==> src/rtl/serial_bus_pkg.sv <==
// Shared types for the two-master split-capable bus arbiter: FSM states,
// master IDs and the default split timeout.
package serial_bus_pkg;

  localparam int SPLIT_TIMEOUT_DEFAULT = 1000;

  typedef enum logic [1:0] {
    IDLE   = 2'd0,
    GNT_M1 = 2'd1,
    GNT_M2 = 2'd2
  } arb_state_t;

  typedef enum logic {
    M1 = 1'b0,
    M2 = 1'b1
  } master_id_t;

endpackage

==> src/rtl/split_timer.sv <==
// Parked-master watchdog: counts while enabled, restarts on clear, and flags
// the cycle on which the last allowed count has been reached.
module split_timer
  import serial_bus_pkg::*;
#(
  parameter int LIMIT = SPLIT_TIMEOUT_DEFAULT
) (
  input  logic clock,
  input  logic rst,
  input  logic clear,
  input  logic enable,
  output logic expire
);

  localparam int CW = $clog2(LIMIT + 1);
  localparam logic [CW-1:0] LAST = CW'(LIMIT - 1);
  localparam logic [CW-1:0] MAX  = CW'(LIMIT);

  logic [CW-1:0] count;

  // Saturates at LIMIT so the count never wraps if enable lingers.
  always_ff @(posedge clock or negedge rst) begin
    if (!rst) begin
      count <= '0;
    end else if (clear) begin
      count <= '0;
    end else if (enable && count != MAX) begin
      count <= count + CW'(1);
    end
  end

  assign expire = enable && !clear && (count == LAST);

endmodule

==> src/rtl/bus_arbiter.sv <==
// Non-preemptive two-master bus arbiter with split-transaction parking,
// resume priority for the released master and a timeout-forced release.
module bus_arbiter
  import serial_bus_pkg::*;
#(
  parameter int SPLIT_TIMEOUT = SPLIT_TIMEOUT_DEFAULT
) (
  input  logic       clock,
  input  logic       rst,
  input  logic       m1_req,
  input  logic       m2_req,
  input  logic       split,
  input  logic       split_done,
  output logic       m1_grant,
  output logic       m2_grant,
  output logic       bus_busy,
  output logic       split_pending,
  output logic       split_owner,
  output logic       split_abort,
  output arb_state_t dbg_state
);

  // Bus protocol: a master holds req high for its whole transaction and
  // drops it to release; grant is registered and only changes on clock edges.

  arb_state_t state, next_state;
  master_id_t owner_q, resume_id;
  logic       resume_valid;
  logic       arb_en;
  logic       owning, pend_survives, take_split, done_hit, timeout_hit, expire;
  logic       elig_m1, elig_m2;
  master_id_t cur_owner;

  assign owning        = (state == GNT_M1) || (state == GNT_M2);
  assign cur_owner     = (state == GNT_M2) ? M2 : M1;
  assign pend_survives = split_pending && !split_done;
  assign take_split    = split && owning && !pend_survives;
  assign done_hit      = split_done && split_pending;
  assign timeout_hit   = expire && !split_done;
  assign elig_m1       = m1_req && !(split_pending && owner_q == M1);
  assign elig_m2       = m2_req && !(split_pending && owner_q == M2);

  split_timer #(.LIMIT(SPLIT_TIMEOUT)) u_split_timer (
    .clock  (clock),
    .rst    (rst),
    .clear  (take_split),
    .enable (split_pending),
    .expire (expire)
  );

  always_comb begin
    next_state = state;
    case (state)
      IDLE: begin
        if (arb_en) begin
          if (elig_m2 && (!elig_m1 || (resume_valid && resume_id == M2))) begin
            next_state = GNT_M2;
          end else if (elig_m1) begin
            next_state = GNT_M1;
          end
        end
      end
      GNT_M1:  if (take_split || !m1_req) next_state = IDLE;
      GNT_M2:  if (take_split || !m2_req) next_state = IDLE;
      default: next_state = IDLE;
    endcase
  end

  // arb_en holds off arbitration for the first edge after reset release so
  // the first grant is at least a full cycle away from rst deasserting.
  always_ff @(posedge clock or negedge rst) begin
    if (!rst) begin
      state         <= IDLE;
      arb_en        <= 1'b0;
      m1_grant      <= 1'b0;
      m2_grant      <= 1'b0;
      bus_busy      <= 1'b0;
      split_pending <= 1'b0;
      owner_q       <= M1;
      split_abort   <= 1'b0;
      resume_valid  <= 1'b0;
      resume_id     <= M1;
    end else begin
      arb_en      <= 1'b1;
      state       <= next_state;
      m1_grant    <= (next_state == GNT_M1);
      m2_grant    <= (next_state == GNT_M2);
      bus_busy    <= (next_state != IDLE);
      split_abort <= timeout_hit;

      if (take_split) begin
        split_pending <= 1'b1;
        owner_q       <= cur_owner;
      end else if (split_done || timeout_hit) begin
        split_pending <= 1'b0;
      end

      // A master released by split_done gets one shot at top priority.
      if (done_hit) begin
        resume_valid <= 1'b1;
        resume_id    <= owner_q;
      end else if (state == IDLE && next_state != IDLE) begin
        resume_valid <= 1'b0;
      end
    end
  end

  assign split_owner = owner_q;
  assign dbg_state   = state;

endmodule

==> config.mk <==
export PLATFORM = ihp-sg13g2
export DESIGN_NAME = bus_arbiter
export DESIGN_NICKNAME = d
export VERILOG_FILES = /design/src/rtl/serial_bus_pkg.sv /design/src/rtl/split_timer.sv /design/src/rtl/bus_arbiter.sv
export SDC_FILE = /design/constraint.sdc
export NUM_CORES = 1
export LEC_CHECK = 0
export BUFFER_PORTS_ARGS = -buffer_cell sg13g2_buf_2
export CORE_AREA = 18 18 81 84
export CTS_BUF_LIST = sg13g2_buf_16
export CTS_CLUSTER_SIZE = 5
export DETAILED_ROUTE_END_ITERATION = 12
export DIE_AREA = 0 0 99 102
export PLACE_DENSITY = 0.71
export SETUP_SLACK_MARGIN = 0.3
export SLEW_MARGIN = 5
export SYNTH_ARGS = -nofsm -noshare
export SYNTH_HDL_FRONTEND = slang
export SYNTH_SLANG_ARGS = --single-unit
==> constraint.sdc <==
create_clock -name clock -period 1 [get_ports clock]
set_input_delay 0.1 -clock clock [delete_from_list [all_inputs] [get_ports clock]]
set_output_delay 0.1 -clock clock [all_outputs]
set_load 0.1 [all_outputs]
==> results of run 1 <==
registers in the layout, indices dropped and copies added (netlist names):
name,cells
split_abort,1
resume_valid,1
arb_en,1
m2_grant,1
resume_id,1
split_pending,1
split_owner,1
bus_busy,1
u_split_timer.count,10
dbg_state,1
per-stage QoR:
| step | hold WS (ns) | setup TNS, ns | instance area [um2] | utilization |
|---|---|---|---|---|
| 6_report | 0.191 | 0 | 2370 | 0.592 |
| 5_1_grt | 0.189 | 0 | 2370 | 0.592 |
| 4_1_cts | 0.181 | 0 | 2270 | 0.566 |
| 3_5_place_dp | 0.318 | 0 | 1860 | 0.464 |
| 3_3_place_gp | 0.310 | 0 | 1860 | 0.464 |
| 2_1_floorplan | 0.197 | -0.117 | 1740 | - |
kinds of logic (layout without fill, tap and decap cells):
group,after synthesis,count (layout),share of synthesized area
AO/OA/AOI/OAI,12,12,0.0722
flip-flops,19,19,0.545
other,1,1,0.00425
AND/OR/NAND/NOR,46,46,0.248
buffers and inverters,7,56,0.0351
XOR/XNOR,10,10,0.0850
multiplexers,1,1,0.0106
power by group:
group          internal, mW  switching, mW  total, mW
logic                 0.312          0.517      0.829
registers              1.27          0.117       1.39
clock network         0.733          0.252      0.984
total                  2.32          0.885       3.20
synth_stat cells (2+ instances only):
cell	number
dfrbpq_1	19
nor2_1	11
nand2_1	8
o21ai_1	6
xnor2_1	5
xor2_1	5
inv_1	4
nand3_1	4
nand4_1	4
nor2b_1	4
nand2b_1	3
nand3b_1	3
a21o_1	2
a21oi_1	2
buf_1	2
nor2_2	2
nor3_1	2
cell type report:
cell class	count	area (um2)	share of cell area
Multi-Input combinational cell	69	746	0.314
Sequential cell	19	953	0.401
Tie cell	1	7.26	0.00306
Inverter	4	21.8	0.00917
Clock buffer	5	227	0.0956
Timing Repair Buffer	45	408	0.172
Clock inverter	2	10.9	0.00459
worst max path at each step:
stage	endpoint	slack (ns)	depth (start not counted)
after global placement	u_split_timer.count[6]	0.13	4
after floorplan	u_split_timer.count[6]	-0.05	5
after CTS	bus_busy	0.14	4
final	dbg_state[0]	0.11	5
after global routing	u_split_timer.count[7]	0.05	5
after detailed placement	u_split_timer.count[6]	0.10	4
critical path, cell delays in order (launching register included):
cell      delay, ns
dfrbpq_2       0.21
buf_2          0.10
nand2b_1       0.05
nand4_1        0.12
o21ai_1        0.18
buf_1          0.11
metal layers:
metal / GRT usage / wire, um / vias to the layer above / part of all wire
Metal1: - / - / 436 / -
Metal2: 0.125 / 1840 / 342 / 0.57
Metal3: 0.0762 / 1230 / 27 / 0.38
Metal4: 0 / 150 / 0 / 0.047
Metal5: 0 / 0 / - / 0
what timing repair did:
action / in CTS / in global routing
gates resized for setup: 20 / 3
pin swaps: 15 / 12
endpoints found under the setup margin: 22 / 18
cloned: 0 / 0
setup buffers: 12 / 13
==> metrics.txt, run 1 <==
fin cells 145; final setup violation count 0; commonest cells after routing, fill and taps aside buf_1 (28), dfrbpq_2 (12), buf_2 (11); Crit Reg-Reg Startpoint split_pending; Pwr Total roughly 3.2 mW; initial antenna violation count 0; Yosys top cell area share 0.545; Leak about 120 nW; Tap Count 0; Reg2Reg Depth 5; Peak VDD IR 0.0294 V; fillers 200; post-synth top area cell dfrbpq_1; number of port buffers 13; Post-DRT Antenna Nets 0; core region area roughly 0.004 mm2; Ant. Diodes 0; Die Y between 100 and 150 um; WS Path Type flop to flop; r2r setup slk around 0.11 ns; Sinks on Clock Net 19; Critical Path Start Type flop; DRC viols 0; Post-synth top flop dfrbpq_1; Post-CTS Hold Fix Bufs 0; r2r endpoint dbg_state[0]; GRT Residual Overflow 0; DP Cell Count 113; Yosys warning count 1; via count roughly 800; Detailed Place HPWL 2000 um; register area share after synthesis 0.545; Worst Hold Class primary input to asynchronous set/reset pin; worst setup path start split_pending; wire per inst between 20 and 25 um; share of cells above drive strength 1 0.303; DIE AREA 0.0101 mm2; largest net degree at the start of global routing 9; total track usage 0.0491; Total Wirelength 3220 um; status finished, final reports clean; Fin. Hold Viols 0; #FFs+latches synth 19; H-tree depth 2; worst-margin pin slew about 0.22 ns; Layout area overhead 39.0%; fin. max-slew vios 0; Post-Syn Area between 0.0015 and 0.002 mm2; RSZ-0062 raised after global routing true; vias in the first global route between 800 and 900; CP max FO 8; synth unique cells 27; DP Worst Slack just over 0.1 ns; total power divided by cell area about 1400 mW/mm2; Max Clock Freq between 1000 and 1500 MHz; commonest non-fill, non-tap cell in the layout buf_1; fin nets approximately 150; post-synthesis area per instance 17.8 um2; CTS max path bufs 2; Clock transition at path regs ~0.02 ns; CTS tree done; placer congestion estimate about 0.53; final clock skew about 0.0022 ns; # rows 17; CP required between 1 and 1.5 ns; clock latency on the worst-skew pair 0.13 ns; Setup WS post-layout 0.111 ns; Iter 0 DRT Violations 36; root buffer cell buf_16; TritonCTS buffer count 5; Ports 14; crit end category flop; 1st-pass router iterations 4; Tmin final 0.889 ns; top cells by area, synth dfrbpq_1 (55%), nor2_1 (4.7%), xnor2_1 (4.3%), xor2_1 (4.3%), nand2_1 (3.4%); Final Cycle Share 0.889; syn nets around 100; die width 99 um; Gate Count Post-Synth 96; Initial Util 0.426; Avg Vias per Cell ~5.6; first-pass GRT wire length about 5300 um; Max-Cap Viols 0; relative slew slack 0.911; max-fanout violation count 0; crit path DAT 0.90 ns
Power figures use the tool's default switching activity.
==> inputs of run 2 (changes only) <==
PLACE_DENSITY = 0.62   (was 0.71)
==> run 2 against run 1 <==
Sequential power about the same; clock power about the same; via count down 0.87%; total power up 3.8%; core utilization up 1.7 points; register-to-register slack about the same; clock skew down 0.00089 ns; design area up 2.9%; first-iteration DRC count up 75%; maximum frequency up 1.4%; sequential share of layout area down 1.2 points.
==> metrics.txt, run 2 (synthesis gave the netlist of run 1 again) <==
crit end category flop; first-pass GRT wire length roughly 4500 um; Avg Vias per Cell 5.62; root buffer cell buf_16; Layout area overhead 43.0%; relative slew slack 0.915; Sinks on Clock Net 19; Metal4 WL roughly 47 um; Fin. Hold Viols 0; Crit Reg-Reg Startpoint split_pending; max reg flops 10; fin cells 142; r2r endpoint bus_busy; die width around 99 um; worst-margin pin slew between 0.2 and 0.25 ns; max-fanout violation count 0; crit-path max cell delay 0.21 ns; Buf/Inv on CP 1; r2r setup slk 0.12 ns; DIE AREA roughly 0.010 mm2; Crit-path slowest cell dfrbpq_2; # rows 17; Worst Hold Class primary input to asynchronous set/reset pin; Clock transition at path regs approximately 0.02 ns; 1st-pass router iterations 4; number of port buffers 13; Max-Cap Viols 0; Iter 0 DRT Violations 63; Setup WS post-layout around 0.12 ns; Max Clock Freq around 1100 MHz; Die Y 102 um; Ports 14; Top reg by flops u_split_timer.count; CP delay by family, top compound AO/OA/AOI/OAI gates; CP required 1.01 ns; initial antenna violation count 0; DRC viols 0; multi-input logic area approximately 760 um2; TritonCTS buffer count 5; placer congestion estimate ~0.47; CTS max path bufs 2; final clock skew about 0.0013 ns; Post-DRT Antenna Nets 0; DP Cell Count 114; crit path cell chain buf_2, a221oi_1, a21o_1, or2_1; share of cells above drive strength 1 0.352; Ant. Diodes 0; final setup violation count 0; fillers about 200; Initial Util 0.426; Total Wirelength around 3000 um; wire per inst 21.1 um; fin nets ~150; combinational share of power 0.286; fin. max-slew vios 0; CTS tree done; FF/Latch Area approximately 950 um2; largest net degree at the start of global routing 9; Leak ~120 nW; Peak VDD IR roughly 0.013 V; Tmin final between 0.8 and 0.9 ns; Top Metal Used Metal4; total power divided by cell area about 1400 mW/mm2; WL Metal2 ~1700 um; hold_ws ~0.21 ns; vias in the first global route 789; CP max FO 7; commonest non-fill, non-tap cell in the layout buf_1; via count about 800; Clk pwr share 0.295; total track usage 0.0409; register share of total power 0.419; crit path DAT roughly 0.9 ns; P_int roughly 2.4 mW; Tap Count 0; Final Cycle Share 0.877; DP Worst Slack approximately 0.11 ns; RSZ-0062 raised after global routing true; Post-CTS Hold Fix Bufs 0; H-tree depth 2; Reg2Reg Depth 4; Pwr Total ~3.3 mW; routed length on Metal3 1260 um; Critical Path Start Type flop; status finished, final reports clean; Detailed Place HPWL 1950 um; NetSw just over 0.9 mW; commonest cells after routing, fill and taps aside buf_1 (20), dfrbpq_2 (11), buf_2 (11); sw frac 0.273; clock latency on the worst-skew pair approximately 0.13 ns; GRT Residual Overflow 0; core region area around 0.004 mm2; WS Path Type flop to flop
-- run 2: final cells by class --
type | instances | share of cell area
Clock buffer | 5 | 0.0929
Clock inverter | 3 | 0.00669
Inverter | 4 | 0.00892
Multi-Input combinational cell | 69 | 0.312
Sequential cell | 19 | 0.389
Tie cell | 1 | 0.00297
Timing Repair Buffer | 41 | 0.187
-- run 2: how the worst max path moves through the flow --
stage                                      start                     end  slack, ns  depth (start not counted)
after floorplan                    split_pending  u_split_timer.count[6]      -0.05                          5
after global placement    u_split_timer.count[0]  u_split_timer.count[8]        0.1                          4
after detailed placement  u_split_timer.count[1]  u_split_timer.count[6]       0.11                          4
after CTS                          split_pending                bus_busy       0.15                          4
after global routing                resume_valid                bus_busy       0.08                          4
final                              split_pending                bus_busy       0.12                          4
-- run 2: worst reg2reg max path: stages (launching register included) --
cell      delay, ns
dfrbpq_2       0.21
buf_2          0.09
a221oi_1       0.20
a21o_1         0.18
or2_1          0.08
-- run 2: timing repair --
action | CTS | global route
pin swaps | 14 | 10
setup buffers | 13 | 7
endpoints found under the setup margin | 20 | 21
gates resized for setup | 24 | 7
-- run 2: power by group through the flow --
stage	sequential, mW	combinational [mW]	clock (mW)
2_1_floorplan	1.58	0.364	0
3_3_place_gp	1.39	0.682	0
3_5_place_dp	1.40	0.682	0
4_1_cts	1.40	0.881	0.995
5_1_grt	1.42	1.01	1.02
6_report	1.39	0.952	0.981
-- run 2: metrics by stage --
stage | setup TNS [ns] | cell area, um2 | utilization
after global routing | 0 | 2440 | 0.609
final | 0 | 2440 | 0.609
after detailed placement | 0 | 1870 | 0.466
after global placement | 0 | 1870 | 0.466
after floorplan | -0.117 | 1740 | -
after CTS | 0 | 2360 | 0.587
-- run 2: layer usage --
metal	track usage	up-vias
Metal1	-	430
Metal2	0.0992	354
Metal5	0	-
Metal3	0.0673	14
Metal4	0	0
==> inputs of run 3 (changes only) <==
CORE_AREA = not set   (was 18 18 81 84)
CORE_UTILIZATION = 35   (was not set)
DIE_AREA = not set   (was 0 0 99 102)
PLACE_DENSITY = 0.51   (was 0.62)
==> run 3 against run 2 <==
Worst hold slack worse by 0.031 ns; final cell count is 2.1% higher; maximum frequency is 0.44% higher; largest power group unchanged; core utilization is 9.7 points lower; highest routed layer unchanged; total power is 2.3% lower.
==> metrics.txt, run 3 (synthesis gave the netlist of run 1 again) <==
Die Y about 100 um; WS Path Type flop to flop; r2r endpoint resume_valid; crit end category flop; max reg flops 10; first-pass GRT wire length ~5200 um; status finished, final reports clean; max-fanout violation count 0; fin nets ~150; final cell utilization of the core 0.512; core region area approximately 0.0047 mm2; worst-margin pin slew 0.213 ns; commonest non-fill, non-tap cell in the layout buf_1; initial antenna violation count 0; crit path DAT 0.88 ns; clock latency on the worst-skew pair about 0.13 ns; Tap Count 0; CTS max path bufs 2; Sinks on Clock Net 19; P_int around 2.4 mW; Peak VDD IR 0.00834 V; Max Clock Freq 1150 MHz; Worst Hold Class primary input to asynchronous set/reset pin; Clock transition at path regs ~0.020 ns; largest net degree at the start of global routing 9; combinational share of power 0.267; Ant. Diodes 0; wire per inst between 20 and 25 um; Layout area overhead 40.9%; commonest cells after routing, fill and taps aside buf_1 (24), buf_2 (14), dfrbpq_2 (12); total track usage 0.0443; Finished Cell Area approximately 0.0024 mm2; NetSw 0.900 mW; r2r setup slk ~0.13 ns; Setup TNS 0 ns; vias in the first global route 855; total power divided by cell area 1350 mW/mm2; number of port buffers 13; fin. max-slew vios 0; Max-Cap Viols 0; Top reg by flops u_split_timer.count; final clock skew 0.00241 ns; Reg2Reg Depth 6; Initial Util 0.363; Total Wirelength around 3200 um; GRT Residual Overflow 0; CP required 1.01 ns; fillers between 200 and 300; Post-DRT Antenna Nets 0; Detailed Place HPWL around 2200 um; post-place instance area between 0.0015 and 0.002 mm2; placer congestion estimate approximately 0.44; TritonCTS buffer count 5; final setup violation count 0; register share of total power 0.430; sw frac 0.277; CP max FO 8; CTS tree done; # rows 18; RSZ-0062 raised after global routing true; Leak 161 nW; Clk pwr share 0.302; via count 797; Iter 0 DRT Violations 49; DIE AREA 0.0110 mm2; Crit Reg-Reg Startpoint split_pending; root buffer cell buf_16; Final Cycle Share 0.873; Tmin final between 0.8 and 0.9 ns; share of cells above drive strength 1 0.359; relative slew slack 0.915; DRC viols 0; Ports 14; Critical Path Start Type flop; H-tree depth 2; die width between 100 and 150 um; Avg Vias per Cell around 5.5; 1st-pass router iterations 4; Fin. Hold Viols 0
-- run 3: cell count changes in the layout (fill, tap and decap cells not counted), sizes merged --
| cell | previous run | this run |
|---|---|---|
| buf | 46 | 50 |
| inv | 7 | 6 |
-- run 3: repair_timing --
item,in CTS,in global routing
pin swaps,15,10
setup endpoints to repair,17,24
hold buffers,0,0
cloned,0,0
resized for setup,15,14
setup buffers,18,3
-- run 3: stage by stage --
stage	cells	power, mW	hold WS, ns	setup WS [ns]
6_report	145	3.25	0.176	0.127
5_1_grt	145	3.37	0.172	0.0481
4_1_cts	142	3.19	0.172	0.109
3_5_place_dp	117	2.11	0.314	0.0990
3_3_place_gp	117	2.10	0.311	0.138
2_1_floorplan	96	1.95	0.197	-0.0537
-- run 3: worst max-delay path by stage --
stage                                       from                      to  cells after the start
after floorplan                    split_pending  u_split_timer.count[6]                      5
after global placement              dbg_state[0]                bus_busy                      4
after detailed placement  u_split_timer.count[2]  u_split_timer.count[6]                      4
after CTS                          split_pending  u_split_timer.count[6]                      4
after global routing               split_pending                bus_busy                      6
final                              split_pending            resume_valid                      6
-- run 3: power by group through the flow --
stage	combinational (mW)	clock, mW	sequential, mW
6_report	0.869	0.982	1.40
5_1_grt	0.933	1.02	1.42
4_1_cts	0.817	0.992	1.38
3_5_place_dp	0.717	0	1.39
3_3_place_gp	0.719	0	1.39
2_1_floorplan	0.364	0	1.58
-- run 3: area by class of cell --
type	count	area [um2]	share of cell area
tie	1	7.26	0.00302
sequential	19	953	0.396
clock inverter	2	10.9	0.00452
inverter	4	21.8	0.00905
timing repair buffer	45	421	0.175
multi-input combinational	69	766	0.318
clock buffer	5	227	0.0943
-- run 3: worst max-delay path, cell delays in order (launching register included) --
cell	delay, ns
dfrbpq_2	0.21
buf_1	0.08
buf_2	0.07
nand2b_1	0.04
nand4_1	0.09
o21ai_1	0.16
o21ai_1	0.10
-- run 3: routing by layer --
layer / up-vias / routed length, um / GRT usage / share of wire
Metal2: 351 / 1940 / 0.127 / 0.61
Metal5: - / 0 / 0 / 0
Metal4: 0 / 49 / 0 / 0.015
Metal3: 12 / 1210 / 0.0598 / 0.38
Metal1: 434 / - / - / -
